### config.mk
export PLATFORM = ihp-sg13g2
export DESIGN_NAME = uart_tx_sequencer
export DESIGN_NICKNAME = d
export VERILOG_FILES = /design/src/rtl/uart_pkg.sv /design/src/rtl/uart_tx_sequencer_baud_tick_gen.sv /design/src/rtl/uart_tx_sequencer.sv
export SDC_FILE = /design/constraint.sdc
export NUM_CORES = 1
export LEC_CHECK = 0
export ABC_AREA = 0
export BUFFER_PORTS_ARGS = -buffer_cell sg13g2_buf_2
export CELL_PAD_IN_SITES_DETAIL_PLACEMENT = 0
export CELL_PAD_IN_SITES_GLOBAL_PLACEMENT = 1
export CORE_ASPECT_RATIO = 0.6
export CORE_UTILIZATION = 40
export DETAILED_ROUTE_END_ITERATION = 10
export PLACE_DENSITY = 0.7
export SETUP_SLACK_MARGIN = 0.5
export SYNTH_ARGS = -nofsm -noshare
export SYNTH_HDL_FRONTEND = slang
export SYNTH_HIERARCHICAL = 1
export SYNTH_SLANG_ARGS = --single-unit
export TNS_END_PERCENT = 30
### constraint.sdc
create_clock -name clk -period 1.8 [get_ports clk]
set_input_delay 0.09 -clock clk [delete_from_list [all_inputs] [get_ports clk]]
set_output_delay 0.09 -clock clk [all_outputs]
set_load 0.05 [all_outputs]
### src/rtl/uart_pkg.sv
// uart_pkg
// Shared types and elaboration helpers for the UART transmit path.
//   uart_tx_state_e : transmit sequencer states
//   calc_phase_inc  : phase-accumulator increment for a given clock/baud pair
package uart_pkg;

    typedef enum logic [2:0] {
        IDLE,
        START,
        DATA,
        PARITY,
        STOP
    } uart_tx_state_e;

    // floor(baud * 2^width / sys_clk). The product is formed in 64 bits
    // so a 32-bit accumulator at high baud rates cannot overflow.
    function automatic longint calc_phase_inc(input longint sys_clk,
                                              input longint baud,
                                              input int     width);
        return (baud << width) / sys_clk;
    endfunction

endpackage

### src/rtl/uart_tx_sequencer_baud_tick_gen.sv
// baud_tick_gen
// Phase-accumulator baud timebase. While enabled the accumulator adds
// PHASE_INC every cycle; the carry out of the add is the bit tick. The
// accumulator wraps and keeps its residue, so the fractional clocks-per-bit
// ratio is honoured over a whole frame without drift.
// Ports:
//   clk    : system clock
//   reset  : synchronous reset, active-high (clears accumulator)
//   clear  : synchronous clear, used at the start of each frame
//   enable : accumulate this cycle
//   tick   : one-cycle pulse on accumulator carry-out
module baud_tick_gen #(
    parameter int                   ACC_WIDTH = 32,
    parameter logic [ACC_WIDTH-1:0] PHASE_INC = 1
) (
    input  logic clk,
    input  logic reset,
    input  logic clear,
    input  logic enable,
    output logic tick
);

    logic [ACC_WIDTH-1:0] acc_q;
    logic [ACC_WIDTH:0]   sum;

    assign sum  = {1'b0, acc_q} + {1'b0, PHASE_INC};
    assign tick = enable & sum[ACC_WIDTH];

    always_ff @(posedge clk) begin
        if (reset || clear) begin
            acc_q <= '0;
        end else if (enable) begin
            acc_q <= sum[ACC_WIDTH-1:0];
        end
    end

endmodule

### src/rtl/uart_tx_sequencer.sv
// uart_tx_sequencer
// UART transmit controller: start bit, DATA_BITS data bits LSB-first,
// optional parity, STOP_BITS stop bits, paced by a phase-accumulator tick.
// Ports:
//   clk        : system clock
//   reset      : synchronous reset, active-high
//   tx_data    : word to send, captured on accept
//   tx_valid   : upstream has a word
//   tx_ready   : sequencer can accept (IDLE and not in reset)
//   tx         : serial line, idle-high, registered
//   busy       : frame in progress
//   frame_done : one-cycle pulse on the first IDLE cycle after the last stop bit
//
// state  | meaning
// -------+-----------------------------------------------
// IDLE   | line high, waiting for tx_valid
// START  | driving start bit (0)
// DATA   | driving shift_q[0], bit_cnt_q counts bits sent
// PARITY | driving the precomputed parity bit
// STOP   | line high, stop_cnt_q counts stop bits
module uart_tx_sequencer
    import uart_pkg::*;
#(
    parameter int SYS_CLK_FREQ = 125000000,
    parameter int BAUD_RATE    = 115200,
    parameter int ACC_WIDTH    = 32,
    parameter int DATA_BITS    = 8,
    parameter int PARITY_EN    = 0,
    parameter int PARITY_ODD   = 0,
    parameter int STOP_BITS    = 1
) (
    input  logic                 clk,
    input  logic                 reset,
    input  logic [DATA_BITS-1:0] tx_data,
    input  logic                 tx_valid,
    output logic                 tx_ready,
    output logic                 tx,
    output logic                 busy,
    output logic                 frame_done
);

    localparam longint               PHASE_INC_L = calc_phase_inc(SYS_CLK_FREQ, BAUD_RATE, ACC_WIDTH);
    localparam logic [ACC_WIDTH-1:0] PHASE_INC   = PHASE_INC_L[ACC_WIDTH-1:0];

    // A bit must span at least two clocks, otherwise the carry could be
    // asserted on consecutive cycles and bits would be skipped.
    if (PHASE_INC_L == 0 || PHASE_INC_L >= (longint'(1) << (ACC_WIDTH - 1))) begin : g_bad_rate
        $error("uart_tx_sequencer: baud rate gives fewer than 2 clocks per bit or zero increment");
    end
    if (DATA_BITS < 5 || DATA_BITS > 9) begin : g_bad_data_bits
        $error("uart_tx_sequencer: DATA_BITS must be 5..9");
    end
    if (STOP_BITS != 1 && STOP_BITS != 2) begin : g_bad_stop_bits
        $error("uart_tx_sequencer: STOP_BITS must be 1 or 2");
    end

    uart_tx_state_e       state_q, state_d;
    logic [DATA_BITS-1:0] shift_q, shift_d;
    logic [3:0]           bit_cnt_q, bit_cnt_d;
    logic                 stop_cnt_q, stop_cnt_d;
    logic                 parity_q, parity_d;
    logic                 tx_d;
    logic                 frame_done_d;
    logic                 accept;
    logic                 tick;
    logic                 last_stop;

    assign tx_ready  = (state_q == IDLE) && !reset;
    assign accept    = tx_valid && tx_ready;
    assign busy      = (state_q != IDLE);
    assign last_stop = (STOP_BITS == 1) || stop_cnt_q;

    baud_tick_gen #(
        .ACC_WIDTH (ACC_WIDTH),
        .PHASE_INC (PHASE_INC)
    ) u_baud_tick_gen (
        .clk    (clk),
        .reset  (reset),
        .clear  (accept),
        .enable (busy),
        .tick   (tick)
    );

    always_comb begin
        state_d      = state_q;
        shift_d      = shift_q;
        bit_cnt_d    = bit_cnt_q;
        stop_cnt_d   = stop_cnt_q;
        parity_d     = parity_q;
        frame_done_d = 1'b0;

        case (state_q)
            IDLE: begin
                if (accept) begin
                    state_d  = START;
                    shift_d  = tx_data;
                    parity_d = (^tx_data) ^ (PARITY_ODD != 0);
                end
            end
            START: begin
                if (tick) begin
                    state_d   = DATA;
                    bit_cnt_d = '0;
                end
            end
            DATA: begin
                if (tick) begin
                    shift_d   = shift_q >> 1;
                    bit_cnt_d = bit_cnt_q + 4'd1;
                    if (bit_cnt_q == 4'(DATA_BITS - 1)) begin
                        state_d    = (PARITY_EN != 0) ? PARITY : STOP;
                        stop_cnt_d = 1'b0;
                    end
                end
            end
            PARITY: begin
                if (tick) begin
                    state_d    = STOP;
                    stop_cnt_d = 1'b0;
                end
            end
            STOP: begin
                if (tick) begin
                    if (last_stop) begin
                        state_d      = IDLE;
                        frame_done_d = 1'b1;
                    end else begin
                        stop_cnt_d = 1'b1;
                    end
                end
            end
            default: state_d = IDLE;
        endcase

        // Line level follows the state being entered, so tx changes on the
        // same edge as the state register.
        case (state_d)
            START:   tx_d = 1'b0;
            DATA:    tx_d = shift_d[0];
            PARITY:  tx_d = parity_d;
            default: tx_d = 1'b1;
        endcase
    end

    always_ff @(posedge clk) begin
        if (reset) begin
            state_q    <= IDLE;
            shift_q    <= '0;
            bit_cnt_q  <= '0;
            stop_cnt_q <= 1'b0;
            parity_q   <= 1'b0;
            tx         <= 1'b1;
            frame_done <= 1'b0;
        end else begin
            state_q    <= state_d;
            shift_q    <= shift_d;
            bit_cnt_q  <= bit_cnt_d;
            stop_cnt_q <= stop_cnt_d;
            parity_q   <= parity_d;
            tx         <= tx_d;
            frame_done <= frame_done_d;
        end
    end

endmodule

==> metrics, run 1 <==
worst skew pair latency=~0.18 ns; dominant synthesized flop cell=dfrbpq_1; FMAX=between 500 and 600 MHz; sequential-to-total area share from yosys stat=0.482; Clock Sinks=50; Final Worst Setup Slack=0.129 ns; startpoint types=flip-flop; Via-to-Cell Ratio=5.39; initial antenna violation count=0; design area=about 6400 sq um; share of cells above drive strength 1=0.138; vias in the first global route=2480; Antenna Nets Post-Route=0; # Taps=0; Reg clk slew, reported paths=roughly 0.030 ns; I/O Pins=15; final hold vios=0; pins over their fanout limit=0; die footprint=roughly 22000 sq um; GRT Total Usage=0.0562; Crit Path Class=flip-flop to flip-flop; max-slew violations=0; slew of the pin with the lowest slew margin=between 0.3 and 0.4 ns; pre-CTS setup slack=~0.094 ns; row cnt=22; crit path time final=about 1.7 ns; final WL=8890 um; n_diodes=0; die width=about 180 um; Final setup viols=0; # port buffers=14; Root Buffer=buf_8; worst vdd ir=between 4 and 5 mV; Critical Path Fanout Max=3; most frequent cells in the layout=buf_1, tiehi, nor2_1; first-pass GRT wire length=14100 um; CTS buffer count=9; via count=around 2500; core region area=~12000 sq um; Leak=roughly 380 nW; Placed Area=5620 sq um; most common cell after layout, fill and taps aside=buf_1; critical path arrival=approximately 1.7 ns; WHS=between 0.09 and 0.1 ns; CTS max path bufs=2; MaxCap Viol Count=0; Initial Util=0.422; Synth warnings=4; unrepaired setup endpoints after global routing=yes; Placed Cells=387; synthesized area=approximately 5100 sq um; 1st-pass router iterations=4; synthesized area per cell=about 16 sq um; GRT overflow=0; Yosys reg bits=50; PD cells=around 380 nW/um^2; Cells after Synth=~310; post-detail-place hpwl=roughly 6300 um; TritonCTS clock tree=done; WL/cell=19.5 um; CTS H-tree lvls=3; outcome=finished, final reports clean; Finished Layout Cells=approximately 460; # DRC=0; largest net degree at the start of global routing=9; final net count=roughly 460; synth-to-layout area growth=25.4%; initial DRC count=107; Final period util=0.928; WP data required=about 1.9 ns; crit path capture type=flip-flop; Placer Congestion=between 0.4 and 0.5; worst clock skew=approximately 0.0032 ns; Yosys cell types=33; Die H=approximately 120 um; min-delay worst type=input port to flip-flop; Slew HR=0.880; setup_tns=0 ns
==> synth_stat cells (all sizes together), types with 6 or more instances <==
| cell type | number | area [sq um] |
|---|---|---|
| a21oi | 26 | 252 |
| a22oi | 12 | 130 |
| and2 | 17 | 154 |
| and3 | 9 | 114 |
| buf | 12 | 143 |
| dfrbpq | 50 | 2450 |
| inv | 11 | 59.9 |
| mux2 | 12 | 218 |
| nand2 | 23 | 167 |
| nand3 | 14 | 127 |
| nor2 | 42 | 308 |
| nor2b | 7 | 70.8 |
| nor3 | 9 | 81.6 |
| o21ai | 17 | 154 |
| or2 | 6 | 54.4 |
| xnor2 | 13 | 189 |
| xor2 | 7 | 102 |
==> worst max-delay path, cell delays in order (launching register included) <==
cell	delay (ns)
dfrbpq_2	0.18
and3_2	0.11
buf_1	0.07
buf_1	0.07
buf_1	0.07
buf_1	0.07
buf_1	0.06
buf_1	0.06
buf_1	0.06
buf_1	0.06
buf_1	0.07
buf_1	0.06
buf_1	0.06
buf_1	0.06
a221oi_1	0.22
nand3b_1	0.13
xor2_1	0.11
nor2_1	0.04
==> final timing paths <==
| path | start | cells past startpoint | slack [ns] | to |
|---|---|---|---|---|
| setup / recovery | u_baud_tick_gen/acc_q[2] | 17 | 0.13 | u_baud_tick_gen/acc_q[12] |
| hold / removal | tx_data[7] | 3 | 0.1 | shift_q[7] |
| setup reg to reg | u_baud_tick_gen/acc_q[2] | 17 | 0.13 | u_baud_tick_gen/acc_q[12] |
| hold reg to reg | shift_q[3] | 2 | 0.30 | shift_q[3] |
==> per-layer routing <==
layer | vias up | share of wire | track usage | wire length [um]
Metal4 | 0 | 0.020 | 0.00239 | 181
Metal3 | 33 | 0.49 | 0.0988 | 4370
Metal1 | 1355 | - | - | -
Metal2 | 1075 | 0.49 | 0.128 | 4340
Metal5 | - | 0 | 0 | 0
==> layout make-up <==
type                            count  area [sq um]
Tie cell                           50           363
Inverter                           11          67.1
Sequential cell                    50          2470
Clock inverter                      6          32.7
Clock buffer                        9           212
Timing Repair Buffer               94           762
Multi-Input combinational cell    237          2470
Fill cell                         696          5680
==> through the flow <==
stage          power, mW  utilization
2_1_floorplan       1.72            -
3_3_place_gp        1.77        0.466
3_5_place_dp        1.77        0.466
4_1_cts             2.46        0.509
5_1_grt             2.53        0.529
6_report            2.44        0.529
==> timing repair <==
| action | CTS | global route |
|---|---|---|
| endpoints found under the setup margin | 42 | 48 |
| pin swaps | 16 | 13 |
| setup buffers | 30 | 25 |
| hold buffers | 0 | 0 |
| gates resized for setup | 16 | 14 |
==> registers in the layout, indices dropped and copies added (netlist names) <==
| signal | cells |
|---|---|
| u_baud_tick_gen/acc_q | 32 |
| shift_q | 8 |
| bit_cnt_q | 4 |
| state_q | 3 |
| frame_done | 1 |
| parity_q | 1 |
| tx | 1 |
==> cells by family after synthesis <==
| kind of cell | count (synthesis) | share of synthesized area |
|---|---|---|
| xor gates and xnor gates | 20 | 0.0571 |
| DFF | 50 | 0.482 |
| muxes | 12 | 0.0428 |
| buffers and inverters | 23 | 0.0400 |
| other | 2 | 0.00286 |
| and+or+nand+nor | 144 | 0.254 |
| AOI/OAI and AO/OA | 61 | 0.121 |
==> where the power goes <==
part	internal [mW]	switching (mW)	total [mW]
clock network	0.378	0.288	0.667
registers	1.56	0.0202	1.58
logic	0.0735	0.118	0.191
total	2.01	0.426	2.44
(Power assumes the default switching activity.)
==> run 2: changes to the inputs <==
--- a/config.mk
+++ b/config.mk
@@ -7,7 +7,7 @@
 export LEC_CHECK = 0
 export ABC_AREA = 0
 export BUFFER_PORTS_ARGS = -buffer_cell sg13g2_buf_2
-export CELL_PAD_IN_SITES_DETAIL_PLACEMENT = 0
+export CELL_PAD_IN_SITES_DETAIL_PLACEMENT = 1
 export CELL_PAD_IN_SITES_GLOBAL_PLACEMENT = 1
 export CORE_ASPECT_RATIO = 0.6
 export CORE_UTILIZATION = 40
==> metrics, run 2 (synthesis gave the netlist of run 1 again) <==
outcome=finished, final reports clean; final net count=443 (-4.5%); die width=181 um (unchanged); post-route Metal2 wirelength=4770 um (+9.8%); Via-to-Cell Ratio=5.64 (+4.6%); Reg clk slew, reported paths=0.03 ns (about the same); die footprint=22100 sq um (unchanged); Combinational Power Share=0.082 (+0.003); row cnt=22 (unchanged); TritonCTS clock tree=done; # Taps=0 (unchanged); clock power share=0.276 (+0.002); worst stage delay on the critical path=0.20 ns (-0.02 ns); share of cells above drive strength 1=0.161 (+0.0227); worst vdd ir=3.22 mV (-20%); WP data required=1.85 ns (about the same); Final setup viols=0 (unchanged); final hold vios=0 (unchanged); setup_tns=0 ns (unchanged); first-pass GRT wire length=15300 um (+8.1%); slowest library cell on the worst path=dfrbpq_2; Power Total=2.45 mW (+0.77%); Finished Core Util=0.519 (-0.00948); # port buffers=14 (unchanged); I/O Pins=15 (unchanged); # DRC=0 (unchanged); CTS max path bufs=2 (unchanged); worst clock skew=0.00280 ns (-0.000418 ns); GRT overflow=0 (unchanged); worst skew pair latency=0.18 ns (about the same); n_diodes=0 (unchanged); most frequent cells in the layout=tiehi, buf_1, nor2_1; crit path time final=1.61 ns (-0.0605 ns); sw frac=0.181 (+0.00543); startpoint types=flip-flop; Final period util=0.895 (-0.0336); synth-to-layout area growth=23.2%; Slew HR=0.881 (+0.00127); Net Sw Power=0.443 mW (+3.9%); Internal=2.01 mW (+0.11%); CTS buffer count=9 (unchanged); pins over their fanout limit=0 (unchanged); FMAX=621 MHz (+3.8%); max-slew violations=0 (unchanged); unrepaired setup endpoints after global routing=yes; Sequential Power Share=0.643 (-0.005); initial antenna violation count=0 (unchanged); CTS H-tree lvls=3 (unchanged); Top reg by flops=u_baud_tick_gen/acc_q; vias in the first global route=2597 (+4.7%); Antenna Nets Post-Route=0 (unchanged); Critical Path Fanout Max=7 (+4); Placer Congestion=0.491 (unchanged); slew of the pin with the lowest slew margin=0.297 ns (-0.00319 ns); initial DRC count=98 (-8.4%); Die H=122 um (unchanged); final WL=9530 um (+7.2%); largest net degree at the start of global routing=9 (unchanged); 1st-pass router iterations=4 (unchanged); GRT Total Usage=0.0601 (+0.00390); Clock Sinks=50 (unchanged); Root Buffer=buf_8; WL/cell=21.9 um (+12%); Initial Util=0.422 (unchanged); Metal3 routed WL=4540 um (+3.9%); core region area=12100 sq um (unchanged); via count=2458 (-0.20%); Largest regs=u_baud_tick_gen/acc_q (32), shift_q (8), bit_cnt_q (4); critical path arrival=1.66 ns (-0.07 ns); Largest register FFs=32 (unchanged); min-delay worst type=input port to flip-flop; PD cells=392 nW/um^2 (+2.6%); post-detail-place hpwl=6760 um (+8.0%); cell breakdown of the critical path=and3_1, a22oi_1, nand3b_1, a21oi_2, and3_2, nor2b_2, buf_8, and3_1, or3_1, and2_1; most frequent CP cell=and3_1; Metal4 wire length=231 um (+28%); Crit Path Class=flip-flop to flip-flop; MaxCap Viol Count=0 (unchanged); crit path capture type=flip-flop; Leak=345 nW (-9.6%)
run 2: path summary, 6_finish.rpt:
check	from	endpoint	slack, ns	cells after the start
worst max-delay path	u_baud_tick_gen/acc_q[9]	shift_q[0]	0.19	10
worst min-delay path	reset	bit_cnt_q[3]	0.10	2
worst max register to register	u_baud_tick_gen/acc_q[9]	shift_q[0]	0.19	10
worst min register to register	shift_q[3]	shift_q[3]	0.31	2
run 2: power by group through the flow:
stage	clock [mW]	combinational (mW)	sequential, mW
final	0.677	0.200	1.58
after global placement	0	0.182	1.59
after detailed placement	0	0.186	1.59
after CTS	0.692	0.194	1.58
after floorplan	0	0.138	1.59
after global routing	0.730	0.226	1.58
run 2: worst max-delay path: cells and delay by family (launching register included):
kind / cells / cell delay [ns]
DFF: 1 / 0.20
buffers and inverters: 1 / 0.10
and+or+nand+nor: 7 / 1.00
AOI/OAI and AO/OA: 2 / 0.21
run 2: per-layer routing:
layer | track usage | part of all wire | vias to the layer above
Metal3 | 0.101 | 0.48 | 44
Metal4 | 0 | 0.024 | 0
Metal2 | 0.145 | 0.50 | 1106
Metal5 | 0 | 0 | -
Metal1 | - | - | 1308
run 2: final cells by class:
class,instances,area [sq um]
Multi-Input combinational cell,237,2500
Fill cell,855,5790
Sequential cell,50,2470
Clock inverter,6,32.7
Clock buffer,9,212
Timing Repair Buffer,73,621
Tie cell,50,363
Inverter,11,61.7
run 2: repair_timing:
| item | 4_1_cts | 5_1_grt |
|---|---|---|
| setup endpoints to repair | 46 | 48 |
| resized for setup | 15 | 21 |
| pin swaps | 13 | 13 |
| hold buffers | 0 | 0 |
| setup buffers | 24 | 10 |
run 2: through the flow:
step           instance area (sq um)  hold slack, ns  setup WS [ns]  instances
5_1_grt                         6260          0.0926         0.0825        436
2_1_floorplan                   5470           0.143         -0.132        360
4_1_cts                         6100          0.0908          0.255        426
6_report                        6260           0.102          0.190        436
3_3_place_gp                    5620           0.276          0.130        387
3_5_place_dp                    5620           0.284         0.0760        387
